### src/rtl/masked_subbytes_serial.sv
// Byte-serial SubBytes sequencer: streams a shared 128-bit state through a
// pipelined masked S-box one byte per cycle and reassembles the result.
module masked_subbytes_serial #(
    parameter int NUM_SHARES   = 2,
    parameter int SBOX_LATENCY = 3
) (
    input  logic                           in_clock,
    input  logic                           in_reset,
    input  logic                           in_valid,
    output logic                           out_ready,
    input  logic [NUM_SHARES-1:0][127:0]   in_state,
    input  logic                           in_enc,
    output logic [NUM_SHARES-1:0][7:0]     out_sbox_a,
    output logic                           out_sbox_enc,
    input  logic [NUM_SHARES-1:0][7:0]     in_sbox_b,
    output logic                           out_valid,
    input  logic                           in_ready,
    output logic [NUM_SHARES-1:0][127:0]   out_state
);

    typedef enum logic [1:0] {
        IDLE  = 2'd0,
        FEED  = 2'd1,
        DRAIN = 2'd2,
        DONE  = 2'd3
    } state_t;

    state_t                         state_r;
    state_t                         state_next_s;
    logic [NUM_SHARES-1:0][127:0]   latch_r;
    logic [NUM_SHARES-1:0][127:0]   latch_next_s;
    logic [NUM_SHARES-1:0][127:0]   result_r;
    logic [NUM_SHARES-1:0][127:0]   result_next_s;
    logic                           enc_r;
    logic                           enc_next_s;
    logic [3:0]                     issue_cnt_r;
    logic [3:0]                     issue_cnt_next_s;
    logic [4:0]                     capt_cnt_r;
    logic [4:0]                     capt_cnt_next_s;
    logic [SBOX_LATENCY-1:0]        track_r;
    logic [SBOX_LATENCY-1:0]        track_next_s;
    logic [NUM_SHARES-1:0][7:0]     sbox_a_r;
    logic [NUM_SHARES-1:0][7:0]     sbox_a_next_s;
    logic                           ready_r;
    logic                           valid_r;
    logic                           feed_s;
    logic                           capture_s;

    // Each share is selected independently; shares are never combined.
    function automatic logic [NUM_SHARES-1:0][7:0] pick_byte(
        input logic [NUM_SHARES-1:0][127:0] st,
        input logic [3:0]                   idx
    );
        logic [NUM_SHARES-1:0][7:0] b;
        for (int s = 0; s < NUM_SHARES; s++) begin
            b[s] = st[s][{idx, 3'b000} +: 8];
        end
        return b;
    endfunction

    // Issue tracker shift and the capture strobe emerging from it
    always_comb begin
        feed_s       = (state_r == FEED);
        capture_s    = track_r[SBOX_LATENCY-1] & ~capt_cnt_r[4];
        track_next_s = (track_r << 1'b1) | SBOX_LATENCY'(feed_s);
    end

    // Next-state, counters, byte issue and result capture
    always_comb begin
        state_next_s     = state_r;
        latch_next_s     = latch_r;
        enc_next_s       = enc_r;
        issue_cnt_next_s = issue_cnt_r;
        capt_cnt_next_s  = capt_cnt_r;
        result_next_s    = result_r;
        sbox_a_next_s    = '0;

        if (capture_s) begin
            for (int s = 0; s < NUM_SHARES; s++) begin
                result_next_s[s][{capt_cnt_r[3:0], 3'b000} +: 8] = in_sbox_b[s];
            end
            capt_cnt_next_s = capt_cnt_r + 5'd1;
        end else begin
            capt_cnt_next_s = capt_cnt_r;
        end

        case (state_r)
            IDLE: begin
                if (in_valid) begin
                    latch_next_s     = in_state;
                    enc_next_s       = in_enc;
                    issue_cnt_next_s = 4'd0;
                    capt_cnt_next_s  = 5'd0;
                    sbox_a_next_s    = pick_byte(in_state, 4'd0);
                    state_next_s     = FEED;
                end else begin
                    state_next_s     = IDLE;
                end
            end
            FEED: begin
                issue_cnt_next_s = issue_cnt_r + 4'd1;
                if (issue_cnt_r == 4'd15) begin
                    sbox_a_next_s = '0;
                    state_next_s  = DRAIN;
                end else begin
                    sbox_a_next_s = pick_byte(latch_r, issue_cnt_r + 4'd1);
                    state_next_s  = FEED;
                end
            end
            DRAIN: begin
                // Leave on the edge that captures byte 15 so out_valid is not delayed.
                if (capture_s && (capt_cnt_r == 5'd15)) begin
                    state_next_s = DONE;
                end else begin
                    state_next_s = DRAIN;
                end
            end
            DONE: begin
                if (in_ready) begin
                    state_next_s = IDLE;
                end else begin
                    state_next_s = DONE;
                end
            end
            default: begin
                state_next_s = IDLE;
            end
        endcase
    end

    // State, datapath and registered output update
    always_ff @(posedge in_clock or negedge in_reset) begin
        if (!in_reset) begin
            state_r     <= IDLE;
            latch_r     <= '0;
            result_r    <= '0;
            enc_r       <= 1'b0;
            issue_cnt_r <= 4'd0;
            capt_cnt_r  <= 5'd0;
            track_r     <= '0;
            sbox_a_r    <= '0;
            ready_r     <= 1'b1;
            valid_r     <= 1'b0;
        end else begin
            state_r     <= state_next_s;
            latch_r     <= latch_next_s;
            result_r    <= result_next_s;
            enc_r       <= enc_next_s;
            issue_cnt_r <= issue_cnt_next_s;
            capt_cnt_r  <= capt_cnt_next_s;
            track_r     <= track_next_s;
            sbox_a_r    <= sbox_a_next_s;
            ready_r     <= (state_next_s == IDLE);
            valid_r     <= (state_next_s == DONE);
        end
    end

    assign out_ready    = ready_r;
    assign out_valid    = valid_r;
    assign out_sbox_a   = sbox_a_r;
    assign out_sbox_enc = enc_r;
    assign out_state    = result_r;

endmodule

### config.mk
export PLATFORM = asap7
export DESIGN_NAME = masked_subbytes_serial
export DESIGN_NICKNAME = d
export VERILOG_FILES = /design/src/rtl/masked_subbytes_serial.sv
export SDC_FILE = /design/constraint.sdc
export NUM_CORES = 1
export LEC_CHECK = 0
export ABC_AREA = 1
export BUFFER_PORTS_ARGS = -buffer_cell BUFx2_ASAP7_75t_R
export CAP_MARGIN = 5
export CORE_MARGIN = 0.5
export CORE_UTILIZATION = 60
export CORNER = TC
export DETAILED_ROUTE_END_ITERATION = 8
export PLACE_DENSITY_LB_ADDON = 0.08
export SKIP_CTS_REPAIR_TIMING = 1
export SLEW_MARGIN = 20
export SYNTH_ARGS = -nofsm -noshare
export SYNTH_HDL_FRONTEND = slang
export SYNTH_SLANG_ARGS = --single-unit
### constraint.sdc
# times in ps, capacitances in fF
create_clock -name in_clock -period 720 [get_ports in_clock]
set_input_delay 144 -clock in_clock [delete_from_list [all_inputs] [get_ports in_clock]]
set_output_delay 144 -clock in_clock [all_outputs]
set_load 1 [all_outputs]
==> results of run 1 <==
cell usage in the layout (no fill, tap or decap), drive strengths merged, types with 9 or more instances in the layout:
cell	synthesis	final
OR3	20	20
AO21	420	420
OR2	9	9
INV	497	505
AOI21	87	87
BUF	172	624
AND3	42	42
NAND2	287	287
OA21	30	30
NOR2	477	477
OAI21	183	183
DFFASRHQN	545	545
NAND3	11	11
TIEHI	1	545
AND2	42	42
layer usage:
metal	GRT usage, %	routed length (um)	vias to the layer above
M1	-	-	10200
M2	38.3	3010	15400
M3	33.9	4920	2430
M4	3.86	1440	390
M5	3.38	385	6
M6	0	2	0
M7	0	0	-
cell type report:
cell class / instances / area, um2
clock inverter: 8 / 0.598
timing repair buffer: 580 / 45.0
multi-input combinational: 1650 / 156
sequential: 545 / 207
tie: 545 / 23.8
tap: 238 / 6.94
fill: 3542 / 187
clock buffer: 44 / 11.4
inverter: 497 / 21.9
worst min path at each step:
| stage | startpoint | slack, ps | cells past startpoint | endpoint |
|---|---|---|---|---|
| finish | track_r[0] | 37 | 1 | track_r[1] |
| global route | track_r[0] | 37 | 1 | track_r[1] |
| CTS | track_r[0] | 35 | 1 | track_r[1] |
| detailed placement | track_r[1] | 47 | 1 | track_r[2] |
| global placement | track_r[1] | 47 | 1 | track_r[2] |
| floorplan | track_r[0] | 47 | 1 | track_r[1] |
critical path, cell delays in order, from the launching register on:
cell and delay [ps]:
DFFASRHQNx1 137, BUFx3 69, NOR3x2 79, NOR2x2 109, OAI21x1 34, AOI21x1 28, OAI21x1 18, NAND2x1 16
flip-flops by register name (all words and copies together) (netlist names):
register and cells:
out_sbox_a 16, issue_cnt_r 4, out_sbox_enc 1, state_r 2
latch_r 256, out_state 256, track_r 3, out_valid 1
capt_cnt_r 5, out_ready 1
cells by family (layout without fill, tap and decap cells):
kind of cell              after synthesis  in the layout
DFF                                   545            545
other                                   1            545
buffers and inverters                 669           1129
xor gates and xnor gates                4              4
and+or+nand+nor                       908            908
AOI/OAI and AO/OA                     738            738
power breakdown:
group | switching, mW | leakage (nW) | internal, mW
Clock | 0.307 | 18.1 | 0.333
Sequential | 0.292 | 92.0 | 1.49
Combinational | 1.38 | 184 | 0.989
Total | 1.98 | 294 | 2.81
per-stage QoR:
stage	hold WS [ps]	area, um2
final	36.9	473
after global routing	36.9	473
after CTS	34.7	471
after detailed placement	47.3	459
after global placement	46.8	459
after floorplan	46.6	422
==> results by group, run 1 <==
Outcome
  – Outcome: completed

Placed design
  – Detail Placement HPWL: 7.36 mm
  – Port bufs: 551
  – Pre-CTS setup slack: 196 ps
  – RePlAce Congestion: 0.607
  – Placed cells: 4051

Drt
  – Total routed wirelength: 9.75 mm
  – ANT nets after route: 0
  – DRC: 0
  – Vias: 28400
  – DR WL/cell: 2.37 um
  – Via-to-Cell Ratio: 6.92
  – 1st-pass router iterations: 4
  – Iteration-0 DRC Markers: 937

Final layout
  – Area grow syn2layout: 18.7%
  – Antenna fix cells: 0
  – Fin nets: 4125
  – Layout cell share with drive strength beyond 1: 19.2%
  – Core Util, Final: 71.7%
  – Final cell count without fillers: 4107

Timing
  – Max Fclk: 1.87 GHz
  – Crit path time final: 534 ps
  – # setup viols final: 0
  – Hold Violations, Final: 0
  – Clock Skew: 11.6 ps
  – Unrepaired setup endpoints after global routing: false
  – Period Utilization, post-route: 74.1%
  – Max_slew headroom: 16.3%
  – Max Transition Viols Final: 0
  – Final TNS setup: 0 ps
  – Setup ws final: 186 ps
  – Slew of the pin with the lowest slew margin: 268 ps

Logic synthesis
  – Most common flop cell mapped by yosys: DFFASRHQNx1
  – Count leader, synth: DFFASRHQNx1
  – Simple-Gate Fraction of Synth Area: 20.6%
  – Dominant cells by area after synthesis: DFFASRHQNx1, NOR2x1, AO21x1, NAND2x1, INVx1
  – Avg Inst Size Synth: 0.139 um2
  – Largest family of logic cells by synthesized area: simple AND/OR/NAND/NOR gates
  – Async S/R FF share, synth: 100%
  – Compound-Gate Fraction of Synth Area: 18.5%
  – Sequential-to-total area share from yosys stat: 51.9%
  – Xor-xnor portion of the synthesized cell area: 0.161%
  – Synth top cells by count: DFFASRHQNx1, INVx1, NOR2x1
  – Cell area after synthesis: 398 um2
  – Post-synth top area share: 51.9%
  – Count of state elements after synthesis: 545
  – Top cell type by total area after synthesis: DFFASRHQNx1
  – Adder-cell share of the synthesized area: 0%
  – Yosys warnings: 1
  – Post-Syn Instances: 2865
  – Post-synth cell types: 34

Setup path
  – End point of the critical path: out_sbox_a[8]
  – Crit Path Class: flip-flop to flip-flop
  – Critical Path AT: 615 ps
  – Worst EP required: 801 ps
  – CP Max Fanout: 28
  – Critical path launch point: issue_cnt_r[0]
  – Setup crit start kind: flip-flop
  – Reg2reg setup slack: 186 ps
  – Critical R2R Launch: issue_cnt_r[0]
  – Reg2Reg Depth: 7
  – Setup crit end kind: flip-flop
  – R2r endpoint: out_sbox_a[8]

Clock network
  – Root Buffer: BUFx8
  – H-tree depth: 1
  – CTS Buffer Depth: 3
  – TritonCTS clock tree: built
  – Reg clk slew, reported paths: 18 ps
  – Clk sinks: 545
  – Worst skew pair latency: 104 ps
  – Num CTS Buffers: 29

Flow run
  – Max_cap viols: 0

Global route
  – GRT Util Overall: 16.1%
  – Overflow after GRT: 0
  – Global-route wire length before repair: 14.5 mm
  – Vias in the first global route: 25300
  – Pin count of the biggest net entering global routing: 201

Power
  – Static leakage: 294 nW
  – Cell Pwr Density: 10100 mW/mm2
  – PnR Total Power: 4.79 mW
  – VDD IR-drop max: 4680 uV

Die
  – Initial Util: 60.4%
  – Die Span Y: 26.8 um
  – Die area: 716 um2
  – Number of placement rows: 95
  – Core Area: 659 um2
  – Ports: 552
  – Die width: 26.8 um

Hold path
  – Hold/Removal Path Class: flip-flop to flip-flop
No activity file was read; power rests on OpenSTA's default activity.
==> run 2, diff against run 1 <==
--- a/config.mk
+++ b/config.mk
@@ -9,7 +9,7 @@
 export BUFFER_PORTS_ARGS = -buffer_cell BUFx2_ASAP7_75t_R
 export CAP_MARGIN = 5
 export CORE_MARGIN = 0.5
-export CORE_UTILIZATION = 60
+export CORE_UTILIZATION = 52
 export CORNER = TC
 export DETAILED_ROUTE_END_ITERATION = 8
 export PLACE_DENSITY_LB_ADDON = 0.08
==> constraint.sdc (replaced) <==
# times in ps, capacitances in fF
create_clock -name in_clock -period 463 [get_ports in_clock]
set_input_delay 92.6 -clock in_clock [delete_from_list [all_inputs] [get_ports in_clock]]
set_output_delay 92.6 -clock in_clock [all_outputs]
set_load 1 [all_outputs]
==> results by group, run 2 (same netlist as run 1, synthesis figures left out) <==
Power
  – Static leakage: 297 nW (+1.0%)
  – VDD IR-drop max: 5970 uV (+28%)
  – Cell Pwr Density: 15700 mW/mm2 (+55%)

Global route
  – GRT Util Overall: 14.2% (-1.9 points)
  – Vias in the first global route: 25500 (+0.86%)
  – Overflow after GRT: 0 (unchanged)
  – Pin count of the biggest net entering global routing: 194 (-3.5%)
  – Global-route wire length before repair: 14.7 mm (+1.7%)

Setup path
  – Reg2Reg Depth: 6 (-1)
  – Setup crit start kind: flip-flop
  – CP Max Fanout: 23 (-18%)
  – Critical Path AT: 482 ps (-133 ps)
  – Setup crit end kind: flip-flop
  – Worst EP required: 542 ps (-259 ps)
  – Crit Path Class: flip-flop to flip-flop

Die
  – Die area: 822 um2 (+15%)
  – Number of placement rows: 102 (+7.4%)
  – Die Span Y: 28.7 um (+7.1%)
  – Die width: 28.7 um (+7.1%)
  – Initial Util: 52.4% (-8.0 points)
  – Ports: 552 (unchanged)
  – Core Area: 760 um2 (+15%)

Timing
  – Final TNS setup: 0 ps (unchanged)
  – Hold WS: 5.72 ps (-31.2 ps)
  – Hold Violations, Final: 0 (unchanged)
  – Max Transition Viols Final: 0 (unchanged)
  – Period Utilization, post-route: 87.0% (+13 points)
  – Crit path time final: 403 ps (-131 ps)
  – Max_slew headroom: 26.1% (+9.8 points)
  – # setup viols final: 0 (unchanged)
  – Unrepaired setup endpoints after global routing: false
  – Max Fclk: 2.48 GHz (+33%)
  – Clock Skew: 11.9 ps (+0.215 ps)
  – Slew of the pin with the lowest slew margin: 236 ps (-31.3 ps)

Final layout
  – Post-Layout Inst Area: 476 um2 (+0.66%)
  – Fin nets: 4150 (+0.61%)
  – Layout cell share with drive strength beyond 1: 19.8% (+0.56 points)
  – Area grow syn2layout: 19.5%
  – Commonest cells after routing, fill and taps aside: BUFx2, DFFASRHQNx1, TIEHIx1, INVx1, NOR2x1
  – Most common cell after layout, fill and taps aside: BUFx2
  – Antenna fix cells: 0 (unchanged)

Drt
  – M3 WL post-DR: 4.93 mm (+0.22%)
  – Wl on M2: 3.30 mm (+9.6%)
  – Via-to-Cell Ratio: 6.84 (-1.1%)
  – DRC: 0 (unchanged)
  – DR WL/cell: 2.38 um (about the same)
  – Vias: 28400 (unchanged)
  – M4 wire len: 1.22 mm (-15%)
  – 1st-pass router iterations: 4 (unchanged)
  – ANT nets after route: 0 (unchanged)
  – Iteration-0 DRC Markers: 676 (-28%)
  – Total routed wirelength: 9.87 mm (+1.2%)

Placed design
  – Cell Area, Placed: 462 um2 (+0.70%)
  – RePlAce Congestion: 0.573 (-5.6%)
  – Detail Placement HPWL: 7.46 mm (+1.4%)
  – Port bufs: 551 (unchanged)

Outcome
  – Outcome: completed

Clock network
  – H-tree depth: 1 (unchanged)
  – Root Buffer: BUFx8
  – Clk sinks: 545 (unchanged)
  – TritonCTS clock tree: built
  – Worst skew pair latency: 106 ps (+2 ps)
  – CTS Buffer Depth: 3 (unchanged)
  – Reg clk slew, reported paths: 19 ps (+2 ps)
  – Num CTS Buffers: 30 (+3.4%)

Flow run
  – Max_cap viols: 0 (unchanged)

Hold path
  – Hold depth: 2 (+1)
  – Hold/Removal Path Class: input port to flip-flop
==> run 2: worst paths after layout <==
path                                    start        endpoint  slack, ps
min in group asynchronous            in_reset    latch_r[165]          6
worst max-delay path            capt_cnt_r[3]  out_state[248]         60
worst min-delay path             in_state[77]     latch_r[77]          6
worst max register to register  capt_cnt_r[3]  out_state[248]         60
max in group asynchronous            in_reset     latch_r[82]        267
worst min register to register     track_r[1]      track_r[2]         36
==> run 2: final cells by class <==
type	count	area [um2]
fill	4149	284
sequential	545	207
multi-input combinational	1650	156
timing repair buffer	604	46.7
tie	545	23.8
inverter	497	21.9
clock buffer	43	11.6
tap	256	7.46
clock inverter	12	1.24
==> run 2: report_power, final <==
part           leakage, nW  switching [mW]  internal, mW  total, mW
Sequential            92.0           0.432          2.32       2.75
Clock                 19.2           0.500         0.538       1.04
Combinational          186            2.16          1.54       3.70
==> run 2: through the flow <==
step	total power, mW	cells	util, %	setup WS (ps)
finish	7.49	4152	62.6	60.3
global route	7.75	4152	62.6	49.9
CTS	7.49	4147	62.5	69.7
detailed placement	6.47	4092	60.8	78.8
global placement	6.43	4092	60.8	78.6
floorplan	5.65	3409	-	154
==> run 2: metal layers <==
layer	track usage [%]	vias up	share of wire (%)
M4	3.73	385	12
M6	0	0	0
M3	29.4	2128	50
M5	3.58	2	4.3
M2	33.1	15600	33
M1	-	10300	-
M7	0	-	0
==> run 2: worst max-delay path, stage by stage, from the launching register on <==
cell	delay [ps]
DFFASRHQNx1	94
INVx2	34
AND2x2	61
NAND2x2	72
INVx1	56
NAND2x1	26
OA21x2	25
==> run 3, diff against run 2 <==
--- a/config.mk
+++ b/config.mk
@@ -8,8 +8,11 @@
 export ABC_AREA = 1
 export BUFFER_PORTS_ARGS = -buffer_cell BUFx2_ASAP7_75t_R
 export CAP_MARGIN = 5
+export CELL_PAD_IN_SITES_DETAIL_PLACEMENT = 1
+export CELL_PAD_IN_SITES_GLOBAL_PLACEMENT = 2
+export CORE_ASPECT_RATIO = 0.5
 export CORE_MARGIN = 0.5
-export CORE_UTILIZATION = 52
+export CORE_UTILIZATION = 34
 export CORNER = TC
 export DETAILED_ROUTE_END_ITERATION = 8
 export PLACE_DENSITY_LB_ADDON = 0.08
==> results by group, run 3 (same netlist as run 1, synthesis figures left out) <==
Placed design
  – RePlAce Congestion: 0.561 (-2.0%)
  – Placed cells: 4061 (-0.76%)
  – Detail Placement HPWL: 8.52 mm (+14%)
  – Port bufs: 551 (unchanged)

Setup path
  – CP Max Fanout: 78 (+240%)
  – Reg2Reg Depth: 9 (+3)
  – Setup crit end kind: flip-flop
  – Worst EP required: 531 ps (-12 ps)
  – Reg2reg setup slack: 60 ps (about the same)
  – Crit Path Class: flip-flop to flip-flop
  – Critical Path AT: 471 ps (-11 ps)
  – R2r endpoint: out_sbox_a[6]
  – Critical R2R Launch: issue_cnt_r[0]
  – Setup crit start kind: flip-flop

Timing
  – Clock Skew: 12.0 ps (+0.100 ps)
  – Hold WS: 13.6 ps (+7.86 ps)
  – Max_slew headroom: 36.9% (+11 points)
  – Slew of the pin with the lowest slew margin: 202 ps (-34.7 ps)
  – Crit path time final: 403 ps (+0.387 ps)
  – Period Utilization, post-route: 87.1% (about the same)
  – Hold Violations, Final: 0 (unchanged)
  – Max Fclk: 2.48 GHz (about the same)
  – # setup viols final: 0 (unchanged)
  – Final TNS setup: 0 ps (unchanged)
  – Unrepaired setup endpoints after global routing: false
  – Max Transition Viols Final: 0 (unchanged)

Final layout
  – Final cell count without fillers: 4114 (-0.92%)
  – Area grow syn2layout: 19.9%
  – Fill count: 7401 (+78%)
  – Most common cell after layout, fill and taps aside: BUFx2
  – Fin nets: 4148 (-0.048%)
  – Antenna fix cells: 0 (unchanged)
  – Layout cell share with drive strength beyond 1: 19.7% (-0.10 points)
  – Commonest cells after routing, fill and taps aside: BUFx2, DFFASRHQNx1, TIEHIx1, INVx1, NOR2x1

Die
  – Number of placement rows: 89 (-13%)
  – Die Span Y: 25.2 um (-12%)
  – Ports: 552 (unchanged)
  – Die width: 49.4 um (+72%)
  – Core Area: 0.00116 mm2 (+53%)
  – Initial Util: 34.3% (-18 points)
  – Die area: 0.00124 mm2 (+51%)

Drt
  – Total routed wirelength: 11.4 mm (+16%)
  – Vias: 28500 (+0.13%)
  – Iteration-0 DRC Markers: 637 (-5.8%)
  – ANT nets after route: 0 (unchanged)
  – M4 wire len: 621 um (-49%)
  – M3 WL post-DR: 6.06 mm (+23%)
  – Via-to-Cell Ratio: 6.92 (+1.1%)
  – DR WL/cell: 2.77 um (+17%)
  – DRC: 0 (unchanged)
  – 1st-pass router iterations: 4 (unchanged)
  – Wl on M2: 4.33 mm (+31%)

Clock network
  – Reg clk slew, reported paths: 25 ps (+6 ps)
  – Clk sinks: 545 (unchanged)
  – CTS Buffer Depth: 3 (unchanged)
  – TritonCTS clock tree: built
  – Num CTS Buffers: 29 (-3.3%)
  – Root Buffer: BUFx16f
  – Worst skew pair latency: 96 ps (-10 ps)
  – H-tree depth: 1 (unchanged)

Hold path
  – Hold Startpoint: in_state[210]
  – Hold/Removal Path Class: input port to flip-flop
  – Worst Hold Path EP: latch_r[210]
  – Hold depth: 2 (unchanged)

Flow run
  – Max_cap viols: 0 (unchanged)

Global route
  – Pin count of the biggest net entering global routing: 83 (-57%)
  – Overflow after GRT: 0 (unchanged)
  – GRT Util Overall: 10.8% (-3.4 points)
  – Global-route wire length before repair: 16.5 mm (+12%)
  – Vias in the first global route: 26800 (+5.1%)

Power
  – VDD IR-drop max: 5530 uV (-7.4%)
  – Static leakage: 302 nW (+1.6%)
  – Cell Pwr Density: 16200 mW/mm2 (+2.8%)

Outcome
  – Outcome: completed
==> run 3: where the power goes <==
| group | internal (mW) | switching [mW] |
|---|---|---|
| clock network | 0.714 | 0.504 |
| logic | 1.55 | 2.21 |
| registers | 2.32 | 0.433 |
| total | 4.58 | 3.14 |
==> run 3: layout make-up <==
cell class                 instances  area (um2)  share of cell area [%]
multi-input combinational       1650         156                    32.8
tap                              223        6.50                    1.36
clock buffer                      46        14.9                    3.11
tie                              545        23.8                    4.99
timing repair buffer             603        46.7                    9.79
sequential                       545         207                    43.3
clock inverter                     5       0.510                   0.107
inverter                         497        21.9                    4.59
==> run 3: per-stage QoR <==
| step | instance area, um2 | utilization (%) | worst slack, ps | total power, mW |
|---|---|---|---|---|
| 3_3_place_gp | 462 | 39.7 | 68.8 | 6.55 |
| 4_1_cts | 477 | 41.1 | 62.6 | 7.79 |
| 3_5_place_dp | 462 | 39.7 | 64.0 | 6.57 |
| 5_1_grt | 477 | 41.1 | 40.3 | 8.05 |
| 6_report | 477 | 41.1 | 59.9 | 7.73 |
| 2_1_floorplan | 422 | - | 154 | 5.65 |
==> run 3: worst max-delay path by stage <==
stage,start,endpoint,slack [ps],cells after the start
floorplan,capt_cnt_r[1],out_state[22],154,7
global placement,issue_cnt_r[0],out_sbox_a[7],69,9
detailed placement,capt_cnt_r[0],out_state[181],64,7
CTS,issue_cnt_r[0],out_sbox_a[6],63,9
global route,issue_cnt_r[0],out_sbox_a[7],40,9
finish,issue_cnt_r[0],out_sbox_a[6],60,9
==> run 3: per-layer routing <==
metal / GRT usage [%] / share of wire [%] / vias up
M1: - / - / 10300
M2: 23.9 / 38 / 16300
M3: 24.4 / 53 / 1318
M4: 1.98 / 5.4 / 502
M5: 2.01 / 3.5 / 0
M6: 0 / 0 / 0
M7: 0 / 0 / -
==> run 3: critical path, stage by stage (launching register included) <==
cell         delay (ps)
DFFASRHQNx1          86
BUFx6f               78
INVx1                32
BUFx3                41
AO21x1               32
AOI21x1              18
OAI21x1              14
NOR2x1               19
OAI21x1              13
NAND2x1              15
